## src/rtl/memory_cycle.sv

```systemverilog
// memory_cycle: memory pipeline stage between execute and writeback.
// Non-memory instructions pass the ALU result straight through in one cycle.
// Loads and stores run a req/ack handshake with data memory, stalling upstream
// until the ack (or a timeout abort) retires the instruction.
//
// Ports:
//   clk, rst         clock, async active-high reset
//   aluout, bout     ALU result (result / memory address) and store data
//   rdin, regwrite   destination register and its write enable
//   valid_in         live instruction from execute
//   memread/memwrite load / store select
//   mem_rdata/ack    data memory response
//   mem_req/we/addr/wdata  data memory request
//   stall            combinational hold request to upstream stages
//   wbdata, rdout, regwrite_out, valid_out  writeback payload
//   err              sticky error (illegal op or timeout)
module memory_cycle #(
   parameter int unsigned DATA_W  = 16,
   parameter int unsigned RD_W    = 4,
   parameter int unsigned TIMEOUT = 15
) (
   input  logic              clk,
   input  logic              rst,
   input  logic [DATA_W-1:0] aluout,
   input  logic [DATA_W-1:0] bout,
   input  logic [RD_W-1:0]   rdin,
   input  logic              valid_in,
   input  logic              memread,
   input  logic              memwrite,
   input  logic              regwrite,
   input  logic [DATA_W-1:0] mem_rdata,
   input  logic              mem_ack,
   output logic              mem_req,
   output logic              mem_we,
   output logic [DATA_W-1:0] mem_addr,
   output logic [DATA_W-1:0] mem_wdata,
   output logic              stall,
   output logic [DATA_W-1:0] wbdata,
   output logic [RD_W-1:0]   rdout,
   output logic              regwrite_out,
   output logic              valid_out,
   output logic              err
);

   localparam int unsigned CNT_W = $clog2(TIMEOUT + 1);

   localparam logic [0:0] IDLE   = 1'b0;
   localparam logic [0:0] ACCESS = 1'b1;

   logic [0:0]        state_q, state_d;
   logic [CNT_W-1:0]  cnt_q, cnt_d;
   logic              mem_req_q, mem_req_d;
   logic              mem_we_q, mem_we_d;
   logic [DATA_W-1:0] mem_addr_q, mem_addr_d;
   logic [DATA_W-1:0] mem_wdata_q, mem_wdata_d;
   logic [DATA_W-1:0] wbdata_q, wbdata_d;
   logic [RD_W-1:0]   rdout_q, rdout_d;
   logic              regwrite_q, regwrite_d;
   logic              valid_q, valid_d;
   logic              err_q, err_d;
   logic [RD_W-1:0]   rd_lat_q, rd_lat_d;
   logic              ld_wr_q, ld_wr_d;

   // State and output registers
   always_ff @(posedge clk or posedge rst) begin
      if (rst) begin
         state_q     <= IDLE;
         cnt_q       <= '0;
         mem_req_q   <= 1'b0;
         mem_we_q    <= 1'b0;
         mem_addr_q  <= '0;
         mem_wdata_q <= '0;
         wbdata_q    <= '0;
         rdout_q     <= '0;
         regwrite_q  <= 1'b0;
         valid_q     <= 1'b0;
         err_q       <= 1'b0;
         rd_lat_q    <= '0;
         ld_wr_q     <= 1'b0;
      end else begin
         state_q     <= state_d;
         cnt_q       <= cnt_d;
         mem_req_q   <= mem_req_d;
         mem_we_q    <= mem_we_d;
         mem_addr_q  <= mem_addr_d;
         mem_wdata_q <= mem_wdata_d;
         wbdata_q    <= wbdata_d;
         rdout_q     <= rdout_d;
         regwrite_q  <= regwrite_d;
         valid_q     <= valid_d;
         err_q       <= err_d;
         rd_lat_q    <= rd_lat_d;
         ld_wr_q     <= ld_wr_d;
      end
   end

   // Next-state and next-output decode
   always_comb begin
      state_d     = state_q;
      cnt_d       = cnt_q;
      mem_req_d   = mem_req_q;
      mem_we_d    = mem_we_q;
      mem_addr_d  = mem_addr_q;
      mem_wdata_d = mem_wdata_q;
      wbdata_d    = wbdata_q;
      rdout_d     = rdout_q;
      regwrite_d  = 1'b0;
      valid_d     = 1'b0;
      err_d       = err_q;
      rd_lat_d    = rd_lat_q;
      ld_wr_d     = ld_wr_q;

      case (state_q)
         IDLE: begin
            if (valid_in) begin
               if (memread && memwrite) begin
                  // Illegal: retire as a no-op with the error flag set
                  err_d   = 1'b1;
                  valid_d = 1'b1;
               end else if (memread || memwrite) begin
                  mem_req_d   = 1'b1;
                  mem_we_d    = memwrite;
                  mem_addr_d  = aluout;
                  mem_wdata_d = bout;
                  rd_lat_d    = rdin;
                  ld_wr_d     = regwrite & memread;
                  cnt_d       = '0;
                  state_d     = ACCESS;
               end else begin
                  wbdata_d   = aluout;
                  rdout_d    = rdin;
                  regwrite_d = regwrite;
                  valid_d    = 1'b1;
               end
            end
         end
         ACCESS: begin
            // Ack takes priority over a coincident timeout
            if (mem_ack) begin
               mem_req_d  = 1'b0;
               if (!mem_we_q) begin
                  wbdata_d = mem_rdata;
               end
               rdout_d    = rd_lat_q;
               regwrite_d = ld_wr_q;
               valid_d    = 1'b1;
               state_d    = IDLE;
            end else if (cnt_q == CNT_W'(TIMEOUT - 1)) begin
               mem_req_d = 1'b0;
               err_d     = 1'b1;
               valid_d   = 1'b1;
               state_d   = IDLE;
            end else begin
               cnt_d = cnt_q + CNT_W'(1);
            end
         end
         default: begin
            state_d = IDLE;
         end
      endcase
   end

   assign stall        = (state_q == ACCESS);
   assign mem_req      = mem_req_q;
   assign mem_we       = mem_we_q;
   assign mem_addr     = mem_addr_q;
   assign mem_wdata    = mem_wdata_q;
   assign wbdata       = wbdata_q;
   assign rdout        = rdout_q;
   assign regwrite_out = regwrite_q;
   assign valid_out    = valid_q;
   assign err          = err_q;

endmodule

```

## config.mk

```make
export PLATFORM = asap7
export DESIGN_NAME = memory_cycle
export DESIGN_NICKNAME = d
export VERILOG_FILES = /design/src/rtl/memory_cycle.sv
export SDC_FILE = /design/constraint.sdc
export NUM_CORES = 1
export LEC_CHECK = 0
export BUFFER_PORTS_ARGS = -buffer_cell BUFx2_ASAP7_75t_R
export CORE_ASPECT_RATIO = 0.8
export CORE_MARGIN = 1.2
export CORE_UTILIZATION = 58
export CORNER = WC
export CTS_BUF_LIST = BUFx4_ASAP7_75t_R BUFx8_ASAP7_75t_R
export CTS_CLUSTER_DIAMETER = 10
export DETAILED_ROUTE_END_ITERATION = 12
export GPL_TIMING_DRIVEN = 0
export PLACE_DENSITY = 0.95
export SETUP_SLACK_MARGIN = 50.0
export SLEW_MARGIN = 30
export SYNTH_ARGS = -nofsm -noshare
export SYNTH_HDL_FRONTEND = slang
export SYNTH_SLANG_ARGS = --single-unit
```

## constraint.sdc

```tcl
# times in ps, capacitances in fF
create_clock -name clk -period 760 [get_ports clk]
set_input_delay 152 -clock clk [delete_from_list [all_inputs] [get_ports clk]]
set_output_delay 152 -clock clk [all_outputs]
set_load 0.5 [all_outputs]
```

==> flow_metrics.py, run 1 <==
metrics = {
    "outcome": {
        "status": "finished, final reports clean",
    },
    "setup_path": {
        "slowest_stage": "DFFASRHQNx1",
        "endpoint_kind": "primary output",
        "rrSetupSlack_ps": 376,
        "crit_arrival_ps": 399,
        "criticalPathCategory": "reg -> out",
        "path_cells": "BUFx6f -> INVx1 -> BUFx2 -> BUFx2 -> BUFx2",
        "reg2reg_depth": 5,
        "startpoint_type": "flop",
        "worstPathMaxFanout": 10,
        "r2r-start": "stall",
        "required_ps": 608,
        "slowest_delay_ps": 96,
        "reg2reg_to": "mem_addr[6]",
        "cpMostUsedCell": "BUFx2",
    },
    "clock_tree": {
        "numCtsBuffers": 9,
        "clock_sinks": 67,
        "ctsHoldBuffers": 0,
        "post_cts_resized": 0,
        "cts_root_buffer": "BUFx4",
        "h-tree-depth": 3,
        "postCtsSetupRepairBufs": 0,
        "clk-insertion-delay-late_ps": 90,
        "cts.path.max_buffers": 2,
        "cts_tree": "built",
        "clkSlewWorstSetupHoldPaths_ps": 38,
    },
    "timing": {
        "finalSetupTns_ps": 0,
        "maxSlewViolCount": 0,
        "rsz0062_at_grt": "no",
        "finalHoldViolations": 0,
        "max_freq_mhz": 1810,
        "fin_crit_ps": 551,
        "max-slew-margin-rel_pct": 66.2,
        "period_share_pct": 72.6,
        "tightest_slew_ps": 108,
        "clock_skew_ps": 5.46,
        "hold_ws_ps": 66.8,
        "setup_viol": 0,
    },
    "detailed_routing": {
        "drc_errors": 0,
        "drt-wirelength-per-cell_um": 1.84,
        "ant_nets": 0,
        "vias_per_cell": 6.40,
        "drtPass1Iterations": 4,
        "drt-initial-drc-count": 85,
        "drt-total-wl_um": 1120,
        "vias": 3885,
    },
    "pwr": {
        "design_power_total_uw": 316,
        "vdd_drop_max_mv": 2.07,
        "power.density_nw_per_um2": 4970,
        "leakage_uw": 0.586,
    },
    "yosys": {
        "synth.cell_area_sq_um": 48.3,
        "seq_area_frac_synth_pct": 52.6,
        "yosys_warnings": 1,
        "postSynthCellCount": 349,
        "ys_ff_latch": 67,
        "yosys.cell_types.count": 24,
        "syn_area_per_cell_sq_um": 0.138,
    },
    "finish": {
        "nets": 603,
        "layout-drive-gt1-share_pct": 43.9,
        "final_cell_area_sq_um": 63.6,
        "area_delta_synth_final_pct": 31.7,
        "fillers": 382,
        "n_antenna_cell": 0,
    },
    "die": {
        "num_io_pins": 117,
        "core_area_sq_um": 79.5,
        "die_w_um": 12.6,
        "start_util_pct": 60.8,
        "die_height_um": 10.6,
        "fp-row-count": 29,
        "dieArea_sq_um": 133,
    },
    "global_route": {
        "use_m3_pct": 20.0,
        "busiest_layer": "M2",
        "globalRoutem2Util_pct": 22.5,
        "grt_max_degree": 30,
        "grt_usage_pct": 10.3,
        "grt_pass1_vias": 3699,
        "grt_pass1_wl_um": 1770,
        "grt_util_m4_pct": 3.17,
        "grt-ovfl-total": 0,
    },
    "placed_design": {
        "dp_hpwl_um": 891,
        "io_buffers": 116,
        "place_area_sq_um": 62.0,
        "gp_congestion": 0.603,
    },
    "job": {
        "cap_viol_max_count": 0,
    },
    "min_path": {
        "hp-class": "in -> async",
    },
}
## power breakdown
part,internal (uW),switching (uW),leakage (uW)
clock,22.9,30.4,0.0256
combinational,74.8,53.9,0.387
sequential,117,15.8,0.173
total,215,100,0.586
## cell families (layout without fill, tap and decap cells)
kind of cell    Yosys count  count (layout)  synth area share [%]
other cells               1              67                0.0906
flops                    67              67                  52.6
buf+inv                  93             227                  10.2
simple gates             64              64                  11.8
xor+xnor                  1               1                 0.332
compound gates          123             123                  25.0
## layout by cell type, fill, tap and decap left out, types with 3 or more instances in the layout
cell         Yosys  final
AND2x2          17     17
OR3x1            3      3
TIEHIx1          1     67
AND3x1           3      3
NOR2x1           6      6
BUFx4            0      9
NAND2x1         27     27
DFFASRHQNx1     67     67
OR2x2            3      3
OR4x1            3      3
AO21x1          56     56
OA21x2          56     56
BUFx2           19    135
INVx4            0      3
AO32x1           4      4
INVx1           70     69
## flip-flops by register name (all words and copies together) (netlist names)
name          cells
valid_out         1
mem_addr         16
cnt_q             4
mem_we            1
rdout             4
wbdata           16
rd_lat_q          4
mem_req           1
err               1
mem_wdata        16
stall             1
ld_wr_q           1
regwrite_out      1
## critical path: cells and delay by family (launching register included)
family | cells | cell delay, ps
flip-flops | 1 | 96
buffers and inverters | 5 | 210
## synth_stat cells, drive strengths merged
| cell | instances | area, sq um |
|---|---|---|
| OAI21 | 2 | 0.233 |
| AO31 | 1 | 0.233 |
| AND2 | 18 | 1.63 |
| TIEHI | 1 | 0.0437 |
| OA21 | 56 | 5.72 |
| NAND2 | 27 | 2.36 |
| INV | 70 | 3.06 |
| BUF | 23 | 1.85 |
| AND3 | 3 | 0.262 |
| DFFASRHQN | 67 | 25.4 |
| OA211 | 2 | 0.233 |
| NOR2 | 6 | 0.525 |
| OA33 | 1 | 0.146 |
| AO32 | 4 | 0.467 |
| XOR2 | 1 | 0.160 |
| OR3 | 3 | 0.262 |
| AO33 | 1 | 0.146 |
| AO21 | 56 | 4.90 |
| OR4 | 3 | 0.306 |
| AND4 | 1 | 0.102 |
| OR2 | 3 | 0.262 |
## through the flow
step                      std cells  setup WS (ps)  utilization [%]
after floorplan                 415            303                -
after global placement          589            199             77.2
after detailed placement        591            299             78.0
after CTS                       607            207             80.0
after global routing            607            194             80.0
final                           607            209             80.0
## worst max path at each step
| stage | depth (start not counted) | to | start |
|---|---|---|---|
| global placement | 2 | mem_addr[3] | rst |
| CTS | 5 | stall | stall |
| global route | 5 | stall | stall |
| finish | 5 | stall | stall |
| floorplan | 1 | cnt_q[0] | rst |
| detailed placement | 5 | mem_addr[4] | memwrite |
## layout make-up
type / count / area (sq um) / area share (%)
sequential: 67 / 25.4 / 39.9
clock buffer: 10 / 1.09 / 1.72
buffer: 23 / 1.85 / 2.91
inverter: 70 / 3.11 / 4.88
tie: 67 / 2.93 / 4.61
tap: 58 / 1.69 / 2.66
multi-input combinational: 188 / 17.9 / 28.2
timing repair buffer: 118 / 9.10 / 14.3
clock inverter: 6 / 0.481 / 0.757
## layer usage
metal	share of wire, %	wire (um)	vias to the layer above
M1	-	-	1433
M2	32	360	2027
M3	47	524	335
M4	12	139	90
M5	8.2	92	0
M6	0	0	0
M7	0	0	-
Power figures use the tool's default switching activity.
==> run 2: changes to the inputs <==
Settings changed: ABC_AREA from default to 1, CORE_UTILIZATION 58 to 54, PLACE_DENSITY 0.95 to 0.92.
Clock period 760 ps to 510 ps, I/O delays scaled along.
==> run 2 against run 1 <==
Effect of this change:
- hold slack worse by 43 ps
- setup slack got worse by 95 ps
- cell count is 1.8% higher
- combinational power up 35%
- wire length rose by 2.1%
- synthesized cell count is 2.0% higher
- largest cell class unchanged
- largest power group unchanged
==> flow_metrics.py, run 2 <==
metrics = {
    "die": {
        "dieArea_sq_um": 148,
        "fp-row-count": 31,
        "start_util_pct": 56.6,
        "die_w_um": 13.3,
        "num_io_pins": 117,
        "die_height_um": 11.1,
        "core_area_sq_um": 90.8,
    },
    "clock_tree": {
        "clkSlewWorstSetupHoldPaths_ps": 33,
        "clk-insertion-delay-late_ps": 90,
        "cts_tree": "built",
        "cts_root_buffer": "BUFx4",
        "post_cts_resized": 0,
        "numCtsBuffers": 9,
        "clock_sinks": 67,
        "cts.path.max_buffers": 2,
        "postCtsSetupRepairBufs": 0,
        "h-tree-depth": 3,
    },
    "setup_path": {
        "startpoint_type": "flop",
        "crit_arrival_ps": 294,
        "slowest_stage": "DFFASRHQNx1",
        "criticalPathCategory": "reg -> out",
        "worstPathMaxFanout": 19,
        "path_cells": "BUFx6f -> INVx8 -> BUFx2",
        "endpoint_kind": "primary output",
        "slowest_delay_ps": 96,
        "required_ps": 408,
    },
    "timing": {
        "tightest_slew_ps": 121,
        "max_freq_mhz": 2520,
        "maxSlewViolCount": 0,
        "period_share_pct": 77.7,
        "rsz0062_at_grt": "no",
        "fin_crit_ps": 396,
        "finalHoldViolations": 0,
        "clock_skew_ps": 5.71,
        "fin_ws_ps": 114,
        "setup_viol": 0,
        "max-slew-margin-rel_pct": 62.0,
    },
    "yosys": {
        "synthSimpleGateAreaFrac_pct": 22.5,
        "ys.flop_type": "DFFASRHQNx1",
        "synth_xor_area_share_pct": 0.312,
        "yosys.area.top_type_share_pct": 49.4,
        "synth_compound_area_share_pct": 18.5,
        "postSynthCellCount": 356,
        "syn_area_per_cell_sq_um": 0.144,
        "synth_most_common_cell": "INVx1",
        "synth.largest_area_cell": "DFFASRHQNx1",
        "synth_area_leaders": "DFFASRHQNx1 (49%), NAND2x1 (8.9%), OA21x2 (6.8%), NAND3x1 (6.2%), INVx1 (5.8%)",
        "ys_ff_latch": 67,
        "synthArstFlopShare_pct": 100,
        "yosys_warnings": 1,
        "synthTopCellsByCount": "INVx1 (68), DFFASRHQNx1 (67), NAND2x1 (52)",
        "synth.cell_area_sq_um": 51.4,
        "yosys.cell_types.count": 22,
        "synth_comb_area_leader": "simple AND/OR/NAND/NOR gates",
        "seq_area_frac_synth_pct": 49.4,
        "synthAdderAreaFrac_pct": 0,
    },
    "finish": {
        "final_cell_mix": "BUFx2 (124), INVx1 (67), DFFASRHQNx1 (67), TIEHIx1 (67), NAND2x1 (52)",
        "layout.cells.non_filler": 618,
        "area_delta_synth_final_pct": 29.9,
        "final_cell_area_sq_um": 66.8,
        "layout-drive-gt1-share_pct": 37.8,
        "n_antenna_cell": 0,
        "nets": 610,
        "layout_commonest_cell": "BUFx2",
    },
    "placed_design": {
        "dp_hpwl_um": 901,
        "io_buffers": 116,
        "placedCellCount": 603,
        "place_area_sq_um": 65.2,
        "dpl_worst_slack_ps": 122,
        "gp_congestion": 0.549,
    },
    "detailed_routing": {
        "drc_errors": 0,
        "vias_per_cell": 6.16,
        "drt-total-wl_um": 1140,
        "dr_wl_m3_um": 549,
        "drtPass1Iterations": 3,
        "ant_nets": 0,
        "drt-initial-drc-count": 49,
        "m2_length_um": 369,
        "vias": 3806,
        "wl_m4_um": 171,
        "drt-wirelength-per-cell_um": 1.85,
    },
    "global_route": {
        "grt_pass1_wl_um": 1830,
        "grt_max_degree": 21,
        "grt-ovfl-total": 0,
        "grt_pass1_vias": 3652,
        "grt_usage_pct": 9.64,
    },
    "pwr": {
        "power.density_nw_per_um2": 6560,
        "vdd_drop_max_mv": 3.25,
        "leakage_uw": 0.601,
        "design_power_total_uw": 438,
    },
    "job": {
        "cap_viol_max_count": 0,
    },
    "min_path": {
        "hp-class": "in -> async",
    },
    "outcome": {
        "status": "finished, final reports clean",
    },
}
[run 2: cell types whose count changed after synthesis, moves of 4 or more]
cell | before | now
AO21x1 | 56 | 14
NAND2x1 | 27 | 52
OA21x2 | 56 | 34
OAI21x1 | 2 | 24
NAND3x1 | 0 | 20
AOI21x1 | 0 | 15
NOR2x1 | 6 | 17
BUFx2 | 19 | 9
BUFx3 | 2 | 6
NAND2x2 | 0 | 4
[run 2: per-stage QoR]
stage / utilization (%) / hold slack, ps / TNS [ps]
2_1_floorplan: - / 77.6 / 0
3_3_place_gp: 71.0 / 81.3 / -275
3_5_place_dp: 71.8 / 83.4 / 0
4_1_cts: 73.5 / 23.8 / 0
5_1_grt: 73.5 / 19.6 / 0
6_report: 73.5 / 23.5 / 0
[run 2: worst paths after layout]
path / depth (start not counted) / endpoint / slack [ps] / start
min in group clk: 3 / wbdata[6] / 40 / mem_rdata[6]
max in group asynchronous: 4 / ld_wr_q / 354 / rst
worst max register to register: 7 / wbdata[1] / 117 / stall
worst min register to register: 1 / rdout[2] / 82 / rdout[2]
worst max-delay path: 3 / stall / 114 / stall
worst min-delay path: 2 / mem_addr[9] / 23 / rst
[run 2: kinds of logic after synthesis]
family,count (synthesis)
xor gates and xnor gates,1
AOI/OAI and AO/OA,89
buffers and inverters,87
and+or+nand+nor,111
DFF,67
other,1
[run 2: report_power, final]
part / switching, uW / internal (uW) / total (uW)
Combinational: 83.5 / 89.9 / 174
Sequential: 21.0 / 162 / 183
Clock: 42.9 / 38.0 / 80.9
[run 2: timing repair]
action,CTS,global route
hold endpoints to repair,0,0
endpoints found under the setup margin,1,0
hold buffers,0,0
[run 2: cell type report]
type	count	area (sq um)
flip-flops and latches	67	25.4
repair buffers	119	9.10
clock buffers	12	1.30
clock inverters	4	0.306
well taps	62	1.81
multi-input cells	201	21.2
fillers	452	24.1
inverters	69	3.16
plain buffers	17	1.52
tie cells	67	2.93
[run 2: layer usage]
layer | vias to the layer above | share of wire, % | track usage [%]
M2 | 2017 | 32 | 20.5
M6 | 0 | 0 | 0
M3 | 311 | 48 | 18.9
M4 | 59 | 15 | 5.25
M1 | 1419 | - | -
M5 | 0 | 4.4 | 2.85
M7 | - | 0 | 0
[run 2: critical path, delay by kind of cell, from the launching register on]
kind	cells	cell delay [ps]
buffers and inverters	3	105
flip-flops	1	96
==> run 3: changes to the inputs <==
Clock period 510 ps to 370 ps, I/O delays scaled along.
==> run 3 against run 2 <==
Effect of this change:
- global-route usage grew 1.6 points
- count of clock-buffer cells in the layout fell by 2
- die area is the same
- register-to-register slack worse by 100 ps
- sequential power grew 39%
- first-iteration DRC count rose to 2.6 times the previous value
- design area grew 17%
- non-clock buffer count rose by 82
- total power up 63%
- critical path type unchanged
- critical endpoint unchanged
- largest power group is now combinational logic
==> flow_metrics.py, run 3 (synthesis gave the netlist of run 2 again) <==
metrics = {
    "detailed_routing": {
        "vias_per_cell": 6.63,
        "vias": 4660,
        "drtPass1Iterations": 4,
        "highest_layer": "M5",
        "drt-initial-drc-count": 126,
        "m2_length_um": 470,
        "drc_errors": 0,
        "drt-total-wl_um": 1610,
        "dr_wl_m3_um": 833,
        "wl_m4_um": 206,
        "drt-wirelength-per-cell_um": 2.29,
        "ant_nets": 0,
    },
    "pwr": {
        "pwr-share-clk_pct": 15.5,
        "p_int_uw": 459,
        "combPwrFrac_pct": 48.7,
        "swShare_pct": 35.6,
        "vdd_drop_max_mv": 5.02,
        "p_sw_uw": 255,
        "power.density_nw_per_um2": 9140,
        "power.share.sequential_pct": 35.7,
        "leakage_uw": 0.823,
    },
    "die": {
        "core_area_sq_um": 90.8,
        "die_w_um": 13.3,
        "dieArea_sq_um": 148,
        "fp-row-count": 31,
        "start_util_pct": 56.6,
        "die_height_um": 11.1,
        "num_io_pins": 117,
    },
    "timing": {
        "max_freq_mhz": 2770,
        "rsz0062_at_grt": "yes",
        "period_share_pct": 97.5,
        "finalSetupTns_ps": 0,
        "setup_viol": 0,
        "maxSlewViolCount": 0,
        "clock_skew_ps": 6.03,
        "fin_crit_ps": 361,
        "max-slew-margin-rel_pct": 74.5,
        "fin_ws_ps": 9.43,
        "finalHoldViolations": 0,
        "tightest_slew_ps": 81.4,
    },
    "finish": {
        "layout-drive-gt1-share_pct": 53.8,
        "nets": 695,
        "final_cell_mix": "BUFx2 (144), DFFASRHQNx1 (67), TIEHIx1 (67), INVx1 (46), BUFx3 (40)",
        "n_antenna_cell": 0,
        "layout_commonest_cell": "BUFx2",
        "area_delta_synth_final_pct": 52.1,
    },
    "setup_path": {
        "rrSetupSlack_ps": 16,
        "endpoint_kind": "primary output",
        "reg2reg_to": "wbdata[5]",
        "reg2reg_depth": 8,
        "required_ps": 296,
        "crit_arrival_ps": 287,
        "criticalPathCategory": "reg -> out",
        "worstPathMaxFanout": 4,
        "r2r-start": "stall",
        "startpoint_type": "flop",
    },
    "min_path": {
        "hp-class": "in -> reg",
        "hold_depth": 3,
        "holdPathEnd": "wbdata[12]",
        "min_from": "mem_rdata[12]",
    },
    "outcome": {
        "status": "finished, final reports clean",
    },
    "clock_tree": {
        "h-tree-depth": 3,
        "cts_root_buffer": "BUFx4",
        "cts.path.max_buffers": 2,
        "clk-insertion-delay-late_ps": 93,
        "clkSlewWorstSetupHoldPaths_ps": 37,
        "clock_sinks": 67,
        "cts_tree": "built",
        "numCtsBuffers": 9,
    },
    "global_route": {
        "grt_pass1_vias": 3980,
        "grt_max_degree": 29,
        "grt_usage_pct": 11.2,
        "grt-ovfl-total": 0,
        "grt_pass1_wl_um": 2090,
    },
    "job": {
        "cap_viol_max_count": 0,
    },
    "placed_design": {
        "gp_congestion": 0.575,
        "dpl_worst_slack_ps": 2.15,
        "io_buffers": 116,
        "dp_hpwl_um": 874,
    },
}
==> run 3: changes by cell type in the layout (fill, tap and decap cells not counted), sizes merged <==
cell,previous run,this run
BUF,148,228
NAND2,56,59
INV,73,75
==> run 3: through the flow <==
stage	hold slack, ps	util (%)	power, uW	instances	area, sq um
after floorplan	77.6	-	417	422	55.0
after global placement	80.6	71.9	492	600	65.3
after detailed placement	81.0	72.6	499	602	65.9
after CTS	10.2	80.7	642	666	73.3
after global routing	6.23	86.0	735	703	78.1
final	9.19	86.0	715	703	78.1
==> run 3: routing by layer <==
metal / GRT usage [%] / vias to the layer above
M6: 0 / 0
M2: 23.8 / 2458
M1: - / 1591
M4: 4.08 / 100
M5: 4.57 / 0
M7: 0 / -
M3: 22.6 / 511
==> run 3: how the worst max path moves through the flow <==
stage                     end   from  slack, ps
floorplan           wbdata[2]  stall         22
global placement    wbdata[8]  stall          3
detailed placement  wbdata[3]  stall          2
CTS                     stall  stall         13
global route            stall  stall          1
finish                  stall  stall          9
==> run 3: worst max-delay path, cell delays in order, from the launching register on <==
cell and delay [ps]:
DFFASRHQNx1 96, BUFx6f 40, INVx8 14, BUFx12f 22, BUFx6f 20
==> run 3: area by class of cell <==
cell class / instances / area [sq um]
plain buffers: 18 / 2.84
clock buffers: 10 / 1.02
clock inverters: 6 / 0.496
fillers: 278 / 12.7
inverters: 69 / 3.48
multi-input cells: 204 / 23.5
flip-flops and latches: 67 / 25.4
well taps: 62 / 1.81
tie cells: 67 / 2.93
repair buffers: 200 / 16.7
==> run 3: repair_timing <==
item	CTS	global route
pin swaps	16	9
hold buffers	1	0
setup buffers	33	37
hold endpoints to repair	14	0
gates resized for setup	60	77
endpoints found under the setup margin	80	119
gates cloned	14	0
==> run 3: power groups by stage <==
| stage | sequential [uW] | clock [uW] | combinational (uW) |
|---|---|---|---|
| 2_1_floorplan | 253 | 0 | 164 |
| 3_3_place_gp | 255 | 0 | 237 |
| 3_5_place_dp | 256 | 0 | 243 |
| 4_1_cts | 251 | 108 | 283 |
| 5_1_grt | 258 | 115 | 363 |
| 6_report | 255 | 111 | 348 |
